[config.mk]
export PLATFORM = asap7
export DESIGN_NAME = uart_receiver
export DESIGN_NICKNAME = d
export VERILOG_FILES = /design/src/rtl/uart_receiver.sv
export SDC_FILE = /design/constraint.sdc
export NUM_CORES = 1
export LEC_CHECK = 0
export BUFFER_PORTS_ARGS = -buffer_cell BUFx2_ASAP7_75t_R
export CORE_MARGIN = 3
export CORE_UTILIZATION = 50
export CORNER = TC
export DETAILED_ROUTE_END_ITERATION = 8
export PLACE_DENSITY = 0.7
export SETUP_SLACK_MARGIN = 10.0
export SYNTH_ARGS = -nofsm -noshare
export SYNTH_HDL_FRONTEND = slang
export SYNTH_SLANG_ARGS = --single-unit
export TNS_END_PERCENT = 50
[constraint.sdc]
# times in ps, capacitances in fF
create_clock -name clk -period 458 [get_ports clk]
set_input_delay 114.5 -clock clk [delete_from_list [all_inputs] [get_ports clk]]
set_output_delay 114.5 -clock clk [all_outputs]
set_load 1 [all_outputs]
[src/rtl/uart_receiver.sv]
// ---------------------------------------------------------------------------
// uart_receiver
//   Receive stage for the 7-bit one-bit-per-clock UART link. Deserialises
//   frames (start 0, parity, d0..d6 LSB first, stop 1), checks framing and
//   optionally parity, and buffers good characters in a show-ahead FIFO
//   with a valid/ready read port. Error flags are sticky until err_clr.
//
//   Build option: define UART_RX_PARITY_CHECK_EN to check parity (P must
//   equal XOR of d0..d6). When undefined the parity bit is consumed but
//   ignored and parity_err is tied to 0.
//
// Parameters
//   DEPTH  FIFO entries (power of two, >= 2)
//   LVL_W  width of level (must be able to hold DEPTH)
//
// Ports
//   clk         clock, all logic on rising edge
//   rstN        synchronous active-low reset
//   rx          serial line, idle high, one bit per clock
//   rx_ready    consumer accepts head entry when high with rx_valid
//   err_clr     clears the sticky error flags
//   rx_data     FIFO head character (0 when empty)
//   rx_valid    FIFO non-empty
//   level       number of entries held
//   frame_err   sticky: stop bit sampled 0
//   parity_err  sticky: parity mismatch
//   overrun     sticky: good frame dropped because FIFO full
// ---------------------------------------------------------------------------
module uart_receiver #(
  parameter int DEPTH = 4,
  parameter int LVL_W = 3
) (
  input  logic             clk,
  input  logic             rstN,
  input  logic             rx,
  input  logic             rx_ready,
  input  logic             err_clr,
  output logic [6:0]       rx_data,
  output logic             rx_valid,
  output logic [LVL_W-1:0] level,
  output logic             frame_err,
  output logic             parity_err,
  output logic             overrun
);

  localparam int PTR_W = (DEPTH > 1) ? $clog2(DEPTH) : 1;

  localparam logic [2:0] S_IDLE = 3'd0;
  localparam logic [2:0] S_PAR  = 3'd1;
  localparam logic [2:0] S_DATA = 3'd2;
  localparam logic [2:0] S_STOP = 3'd3;
  localparam logic [2:0] S_WAIT = 3'd4;

  // ---------------- deserialiser FSM ----------------
  logic [2:0] state_q, state_d;
  logic [2:0] cnt_q, cnt_d;
  logic [6:0] shift_q, shift_d;
  logic       frame_good;
  logic       frame_bad;
  logic       par_ok;

  always_comb begin
    state_d    = state_q;
    cnt_d      = cnt_q;
    shift_d    = shift_q;
    frame_good = 1'b0;
    frame_bad  = 1'b0;
    case (state_q)
      S_IDLE: if (!rx) state_d = S_PAR;
      S_PAR: begin
        cnt_d   = '0;
        state_d = S_DATA;
      end
      S_DATA: begin
        // Shift in from the top: after seven bits d0 sits in bit 0.
        shift_d = {rx, shift_q[6:1]};
        cnt_d   = cnt_q + 3'd1;
        if (cnt_q == 3'd6) state_d = S_STOP;
      end
      S_STOP: begin
        if (rx) begin
          frame_good = 1'b1;
          state_d    = S_IDLE;
        end else begin
          frame_bad = 1'b1;
          state_d   = S_WAIT;
        end
      end
      // Only hunt for a new start bit once the line has returned high.
      S_WAIT: if (rx) state_d = S_IDLE;
      default: state_d = S_IDLE;
    endcase
  end

  always_ff @(posedge clk) begin
    if (!rstN) begin
      state_q <= S_IDLE;
      cnt_q   <= '0;
      shift_q <= '0;
    end else begin
      state_q <= state_d;
      cnt_q   <= cnt_d;
      shift_q <= shift_d;
    end
  end

  // ---------------- parity (optional) ----------------
`ifdef UART_RX_PARITY_CHECK_EN
  logic par_q;
  logic par_err_q;

  always_ff @(posedge clk) begin
    if (!rstN) begin
      par_q <= 1'b0;
    end else if (state_q == S_PAR) begin
      par_q <= rx;
    end
  end

  assign par_ok = (par_q == ^shift_q);

  // A new error in the err_clr cycle wins over the clear.
  always_ff @(posedge clk) begin
    if (!rstN) begin
      par_err_q <= 1'b0;
    end else begin
      par_err_q <= (par_err_q & ~err_clr) | (frame_good & ~par_ok);
    end
  end

  assign parity_err = par_err_q;
`else
  assign par_ok     = 1'b1;
  assign parity_err = 1'b0;
`endif

  // ---------------- show-ahead FIFO ----------------
  logic [6:0]       mem [DEPTH];
  logic [PTR_W-1:0] wr_ptr_q, rd_ptr_q;
  logic [LVL_W-1:0] count_q, count_d;
  logic             push_req, do_push, pop, full, ovr_new;

  assign push_req = frame_good & par_ok;
  assign full     = (count_q == LVL_W'(DEPTH));
  assign pop      = (count_q != '0) & rx_ready;
  // A simultaneous pop frees the slot, so a push into a full FIFO is legal then.
  assign do_push  = push_req & (~full | pop);
  assign ovr_new  = push_req & full & ~pop;

  always_comb begin
    count_d = count_q;
    if (do_push && !pop) begin
      count_d = count_q + 1'b1;
    end else if (!do_push && pop) begin
      count_d = count_q - 1'b1;
    end
  end

  always_ff @(posedge clk) begin
    if (do_push) mem[wr_ptr_q] <= shift_q;
  end

  always_ff @(posedge clk) begin
    if (!rstN) begin
      wr_ptr_q <= '0;
      rd_ptr_q <= '0;
      count_q  <= '0;
    end else begin
      if (do_push) wr_ptr_q <= wr_ptr_q + PTR_W'(1);
      if (pop)     rd_ptr_q <= rd_ptr_q + PTR_W'(1);
      count_q <= count_d;
    end
  end

  // ---------------- sticky flags ----------------
  logic frame_err_q, overrun_q;

  always_ff @(posedge clk) begin
    if (!rstN) begin
      frame_err_q <= 1'b0;
      overrun_q   <= 1'b0;
    end else begin
      frame_err_q <= (frame_err_q & ~err_clr) | frame_bad;
      overrun_q   <= (overrun_q & ~err_clr) | ovr_new;
    end
  end

  assign rx_valid  = (count_q != '0);
  assign rx_data   = rx_valid ? mem[rd_ptr_q] : 7'd0;
  assign level     = count_q;
  assign frame_err = frame_err_q;
  assign overrun   = overrun_q;

endmodule

==> results.md, run 1 <==
- Outcome: finished, final reports clean
- Resized cells post-CTS: 0
- Sequential Power Share: between 50% and 60%
- Initial DRC count: 29
- Seq cells post-synth: 52
- H-tree Lvls: 2
- Antenna Nets Post-Route: 0
- Layout Cells excl Fill: between 300 and 400
- Core area: approximately 68 um2
- Via count: 2289
- CTS Buffer Depth: 2
- Hold_buf cts: 0
- M4 wire length: approximately 45 um
- Top delay family on crit path: flip-flops
- Worst Path Arrival: around 270 ps
- Die Ht: ~14 um
- GR Overflow Total: 0
- Max-Cap Viols: 0
- Drt pass-1 iters: 4
- Library cells used by synthesis: 29
- Crit-path max cell delay: between 80 and 90 ps
- Ant. Diodes: 0
- Die area: 209 um2
- Critical Path Sink: rx_data[5]
- Critical path depth in cells: 4
- Synth Area per Inst: approximately 0.13 um2
- Placer Congestion: slightly above 0.5
- Worst hold start: mem[1][5]$_DFFE_PP_
- Syn_nets: approximately 280
- CTS Root Cell: BUFx2
- Crit Path Max Fanout: 8
- Fin nets: just under 300
- Fin. max-slew vios: 0
- Wl on M2: approximately 240 um
- CTS clk-pin slew, worst paths: roughly 44 ps
- # DRC: 0
- IO Count: 19
- Setup TNS: 0 ps
- Post-synthesis cell area: approximately 36 um2
- Setup crit end kind: primary output
- Power, Total: 351 uW
- Pin count of the biggest net entering global routing: 29
- R2R Path End: level[2]$_SDFFE_PN0P_
- R2R cell count: 9
- CTS tree: done
- First-pass GRT wire length: 958 um
- Internal: roughly 250 uW
- Unrepaired setup endpoints after global routing: false
- DP Cell Count: 341
- Peak VDD IR: around 1800 uV
- Fin crit period: 389 ps
- Hold WC Path Type: reg -> reg
- Tcrit/Tclk final: between 80% and 90%
- Vias in the first global route: ~2.1k
- FP Rows: 30
- WP data required: between 300 and 400 ps
- Synth Warn #: 1
- Port bufs: 17
- Pwr Density: roughly 9300 nW/um2
- Hold_ws: approximately 53 ps
- Cells after Synth: 278
- Clock power share: roughly 17%
- Layout area overhead: 5.87%
- Gr usage total: ~3.4%
- Setup CP Type: reg -> out
- Comb pwr share: about a third
- DP HPWL: between 400 and 500 um
- Number of clock sinks: 52
- Final Skew: 5.81 ps
- Total setup buffers inserted after CTS: 0
- Flop2flop setup slack: a little under 100 ps
- Crit start category: register
- Switch Pwr: ~110 uW
- Drt via density: 6.56
- FMAX: around 2.6 GHz
- Sequential share of the synthesized area: 42.4%
- Final WL: 581 um
- Final setup viols: 0
- Worst path cell trace: INVx1 > OA211x2 > OA21x2 > BUFx2
- Starting Density: 52.5%
- Worst rel slew slack: about 54%
- RR Startpoint: level[0]$_SDFFE_PN0P_
- Worst Max-Slew Pin Slew: approximately 150 ps
- Clock latency on the worst-skew pair: approximately 57 ps
- Switching Share: between 20% and 30%
- Avg WL per Cell: roughly 1.7 um
- Crit path buf inv count: 2
- M3 wire len: between 200 and 300 um
- Final Hold Fails: 0
- Crit path max-delay cell type: DFFHQNx1
- Cts bufs inserted: 5
- Horiz. Die Dim: ~14 um
- Layout cell share with drive strength beyond 1: roughly 37%
- Leak Pwr: 33.5 nW
==> how the worst min path moves through the flow <==
stage                           to  slack, ps  cells past startpoint
2_1_floorplan  mem[0][6]$_DFFE_PP_         53                      1
3_3_place_gp   mem[0][6]$_DFFE_PP_         54                      1
3_5_place_dp   mem[1][1]$_DFFE_PP_         55                      1
4_1_cts        mem[1][6]$_DFFE_PP_         53                      1
5_1_grt        mem[1][6]$_DFFE_PP_         54                      1
6_report       mem[1][5]$_DFFE_PP_         53                      1
==> worst reg2reg max path: stages (launching register included) <==
cell      delay, ps
DFFHQNx1         91
NAND3x2          34
NAND2x1          38
AND3x1           49
INVx3            13
FAx1             36
INVx1            15
AND3x1           23
OA33x2           39
AOI21x1          12
==> sequential cells by signal (all words and copies together), names as in the netlist, 2 cells and up, named ones only <==
register and flops:
level 3, state_q 3, mem 28, cnt_q 3, rd_ptr_q 2, wr_ptr_q 2
shift_q 7
==> synth_stat cells <==
library cell / count / area (um2)
INVx1: 38 / 1.66
NAND3x2: 1 / 0.292
OAI22x1: 1 / 0.146
AND3x1: 14 / 1.22
INVx3: 2 / 0.146
OR3x1: 4 / 0.350
BUFx6f: 4 / 0.583
AO32x1: 1 / 0.117
OA21x2: 30 / 3.06
OR2x2: 3 / 0.262
TIELOx1: 1 / 0.0437
OR4x1: 1 / 0.102
NOR2x1: 3 / 0.262
BUFx2: 8 / 0.583
AND2x2: 12 / 1.05
OAI21x1: 2 / 0.233
AND4x1: 3 / 0.306
OR4x2: 3 / 0.350
AOI21x1: 10 / 1.17
NAND2x1: 46 / 4.02
AND4x2: 3 / 0.350
XOR2x2: 2 / 0.321
FAx1: 1 / 0.204
DFFHQNx1: 52 / 15.2
OA211x2: 23 / 2.68
OA33x2: 1 / 0.146
AO21x1: 6 / 0.525
BUFx12f: 1 / 0.262
BUFx3: 2 / 0.175
==> logic make-up (layout without fill, tap and decap cells) <==
| logic type | count (synthesis) | in the layout | synth area share, % |
|---|---|---|---|
| AO/OA/AOI/OAI | 74 | 74 | 22.6 |
| XOR/XNOR | 2 | 2 | 0.896 |
| adder cells (fa/ha/maj) | 1 | 1 | 0.570 |
| buffers and inverters | 55 | 66 | 9.53 |
| flip-flops | 52 | 52 | 42.4 |
| other | 1 | 1 | 0.122 |
| AND/OR/NAND/NOR | 93 | 93 | 24.0 |
==> cell type report <==
cell class | instances | area [um2]
repair buffers | 18 | 1.33
fillers | 365 | 30.3
flip-flops and latches | 52 | 15.2
well taps | 60 | 1.75
tie cells | 1 | 0.0437
inverters | 40 | 1.81
multi-input cells | 170 | 17.2
clock buffers | 8 | 0.627
==> placed cells by master, fill, tap and decap left out, types with 4 or more instances in the layout <==
cell type and count:
DFFHQNx1 52, NAND2x1 46, INVx1 38, OA21x2 30, BUFx2 24, OA211x2 23, AND3x1 14, AND2x2 12
AOI21x1 10, AO21x1 6, OR3x1 4
==> per-stage QoR <==
stage / area, um2 / util, % / setup WS (ps)
2_1_floorplan: 35.8 / - / 110
3_3_place_gp: 37.3 / 54.6 / 82.9
3_5_place_dp: 37.3 / 54.6 / 77.8
4_1_cts: 37.9 / 55.5 / 65.7
5_1_grt: 37.9 / 55.5 / 51.1
6_report: 37.9 / 55.5 / 69.2
==> power groups by stage <==
stage	clock network (mW)	logic [mW]	registers, mW
floorplan	0	0.0947	0.181
global route	0.0648	0.120	0.180
finish	0.0605	0.112	0.179
CTS	0.0611	0.114	0.179
global placement	0	0.113	0.185
detailed placement	0	0.113	0.185
==> routing by layer <==
metal | vias to the layer above | track usage, % | share of wire [%]
M2 | 1233 | 7.77 | 42
M3 | 99 | 6.79 | 47
M5 | 0 | 0.835 | 3.1
M7 | - | 0 | 0
M1 | 935 | - | -
M6 | 0 | 0 | 0
M4 | 22 | 1.25 | 7.7
No activity file was read; power rests on OpenSTA's default activity.
==> inputs of run 2 (changes only) <==
Settings changed: PLACE_DENSITY 0.7 to 0.73.
Clock period 458 ps to 340 ps, I/O delays scaled along.
==> run 2 against run 1 <==
Clock skew grew 0.45 ps. Global-route usage shrank 0.068 points. Critical path depth grew 1. Clock power grew 31%. Final area grew 3.5%. Die area is the same. Critical path type unchanged. Largest cell class unchanged. Largest power group unchanged.
==> results.md, run 2 (synthesis results as in run 1) <==
- Outcome: finished, final reports clean (unchanged)
- Commonest non-fill, non-tap cells in the layout: DFFHQNx1 (51), NAND2x1 (46), INVx1 (38) (was DFFHQNx1 (52), NAND2x1 (46), INVx1 (38))
- Register with the most flip-flops: mem (unchanged)
- Worst rel slew slack: 77.1% (was 53.5%)
- CTS Root Cell: BUFx2 (unchanged)
- First-pass GRT wire length: 947 um (was 958 um)
- Max FFs per register: 28 (unchanged)
- H-tree Lvls: 2 (unchanged)
- Horiz. Die Dim: 14.5 um (unchanged)
- Final Skew: 6.27 ps (was 5.81 ps)
- GR Overflow Total: 0 (unchanged)
- Drt via density: 6.29 (was 6.56)
- Hold depth: 3 (was 1)
- Worst hold start: err_clr (was mem[1][5]$_DFFE_PP_)
- Starting Density: 52.5% (unchanged)
- Final Hold Fails: 0 (unchanged)
- IO Count: 19 (unchanged)
- Setup TNS: 0 ps (unchanged)
- Port bufs: 17 (unchanged)
- Via count: 2276 (was 2289)
- Top flop regs: mem x28, shift_q x7 (unchanged)
- Crit path max-delay cell type: DFFHQNx1 (unchanged)
- Gr usage total: 3.38% (was 3.45%)
- Layout fillers: 378 (was 365)
- Max-Cap Viols: 0 (unchanged)
- Crit Path Max Fanout: 28 (was 8)
- Cts bufs inserted: 5 (unchanged)
- FMAX: a little under 3 GHz
- RR Startpoint: level[1]$_SDFFE_PN0P_ (was level[0]$_SDFFE_PN0P_)
- Hold_ws: 49.3 ps (was 52.7 ps)
- Worst Path Arrival: 250 ps (was 274 ps)
- WP data required: 255 ps (was 344 ps)
- Pwr Density: 12300 nW/um2 (was 9260 nW/um2)
- CTS clk-pin slew, worst paths: 42 ps (was 44 ps)
- Die area: 209 um2 (unchanged)
- Fin. max-slew vios: 0 (unchanged)
- Crit start category: register (unchanged)
- Number of clock sinks: 52 (unchanged)
- Worst path cell trace: BUFx10 > NAND2x1 > OA211x2 > OA21x2 > BUFx2 (was INVx1 > OA211x2 > OA21x2 > BUFx2)
- Hold_buf cts: 0 (unchanged)
- Placer Congestion: 0.522 (was 0.519)
- Peak VDD IR: 2530 uV (was 1780 uV)
- Hold WC Path Type: in -> reg (was reg -> reg)
- Layout area overhead: 9.57% (was 5.87%)
- Commonest non-fill, non-tap cell in the layout: DFFHQNx1 (unchanged)
- FP Rows: 30 (unchanged)
- CTS Buffer Depth: 2 (unchanged)
- Clock latency on the worst-skew pair: 57 ps (about the same)
- Leak Pwr: 36.5 nW (was 33.5 nW)
- Pin count of the biggest net entering global routing: 29 (unchanged)
- R2R Path End: level[2]$_SDFFE_PN0P_ (unchanged)
- Layout cell share with drive strength beyond 1: 39.7% (was 36.7%)
- Setup CP Type: reg -> out (unchanged)
- Unrepaired setup endpoints after global routing: true (was false)
- Final WL: 581 um (unchanged)
- CTS tree: done (unchanged)
- Worst Hold End: overrun$_SDFF_PN0_ (was mem[1][5]$_DFFE_PP_)
- Dpl ws: 20.6 ps (was 77.8 ps)
- Avg WL per Cell: 1.60 um (was 1.66 um)
- Flop2flop setup slack: 20 ps (was 99 ps)
- Fin nets: 308 (was 294)
- Final setup viols: 0 (unchanged)
- Die Ht: 14.5 um (unchanged)
- Drt pass-1 iters: 3 (was 4)
- Final worst slack: 4.62 ps (was 69.2 ps)
- Initial DRC count: 56 (was 29)
- Antenna Nets Post-Route: 0 (unchanged)
- Tcrit/Tclk final: a little over nine tenths
- DP HPWL: 422 um (was 411 um)
- # DRC: 0 (unchanged)
- Crit-path max cell delay: 61 ps (was 85 ps)
- Core area: 68.2 um2 (unchanged)
- Worst Max-Slew Pin Slew: 73.2 ps (was 149 ps)
- Fin crit period: 335 ps
- Vias in the first global route: 2026 (was 2066)
- R2R cell count: 9 (unchanged)
- Setup crit end kind: primary output (unchanged)
- Ant. Diodes: 0 (unchanged)
run 2: cell count changes in the layout (fill, tap and decap cells not counted), sizes merged:
cell | previous run | this run
BUF | 26 | 39
run 2: final cells by class:
cell class / instances / area, um2 / share of cell area, %
Inverter: 40 / 1.81 / 4.61
Tie cell: 1 / 0.0437 / 0.112
Clock buffer: 7 / 0.598 / 1.52
Timing Repair Buffer: 32 / 2.67 / 6.80
Multi-Input combinational cell: 170 / 17.2 / 43.8
Tap cell: 60 / 1.75 / 4.46
Sequential cell: 52 / 15.2 / 38.7
run 2: power breakdown:
part	internal, mW	switching (mW)
Clock	0.0258	0.0537
Sequential	0.216	0.0206
Combinational	0.0971	0.0670
run 2: how the worst max path moves through the flow:
stage                                        from  slack, ps                    end
after CTS                                register          8             rx_data[0]
after floorplan           state_q[1]$_SDFFE_PN0P_         14  level[2]$_SDFFE_PN0P_
final                                    register          5             rx_data[6]
after global routing                     register         -7             rx_data[6]
after detailed placement                       rx         21  level[2]$_SDFFE_PN0P_
after global placement                         rx         24  level[2]$_SDFFE_PN0P_
run 2: metal layers:
layer / GRT usage (%) / wire (um) / up-vias
M6: 0 / 0 / 0
M5: 0.892 / 15 / 0
M2: 7.50 / 251 / 1223
M4: 1.21 / 35 / 18
M1: - / - / 962
M3: 6.72 / 278 / 73
M7: 0 / 0 / -
run 2: critical path, delay by kind of cell, from the launching register on:
family | cells | cell delay, ps
flops | 1 | 61
compound gates | 2 | 61
buf+inv | 2 | 51
simple gates | 1 | 12
run 2: repair_timing:
item / in CTS / in global routing
resized for setup: 6 / 0
setup buffers: 1 / 0
hold endpoints to repair: 0 / 0
setup endpoints to repair: 7 / 7
run 2: through the flow:
step | power (mW) | cell area (um2) | std cells | util (%)
after detailed placement | 0.411 | 38.4 | 354 | 56.3
after global routing | 0.499 | 39.2 | 362 | 57.5
after floorplan | 0.372 | 35.8 | 278 | -
after CTS | 0.485 | 39.2 | 362 | 57.5
final | 0.481 | 39.2 | 362 | 57.5
after global placement | 0.410 | 38.4 | 354 | 56.3
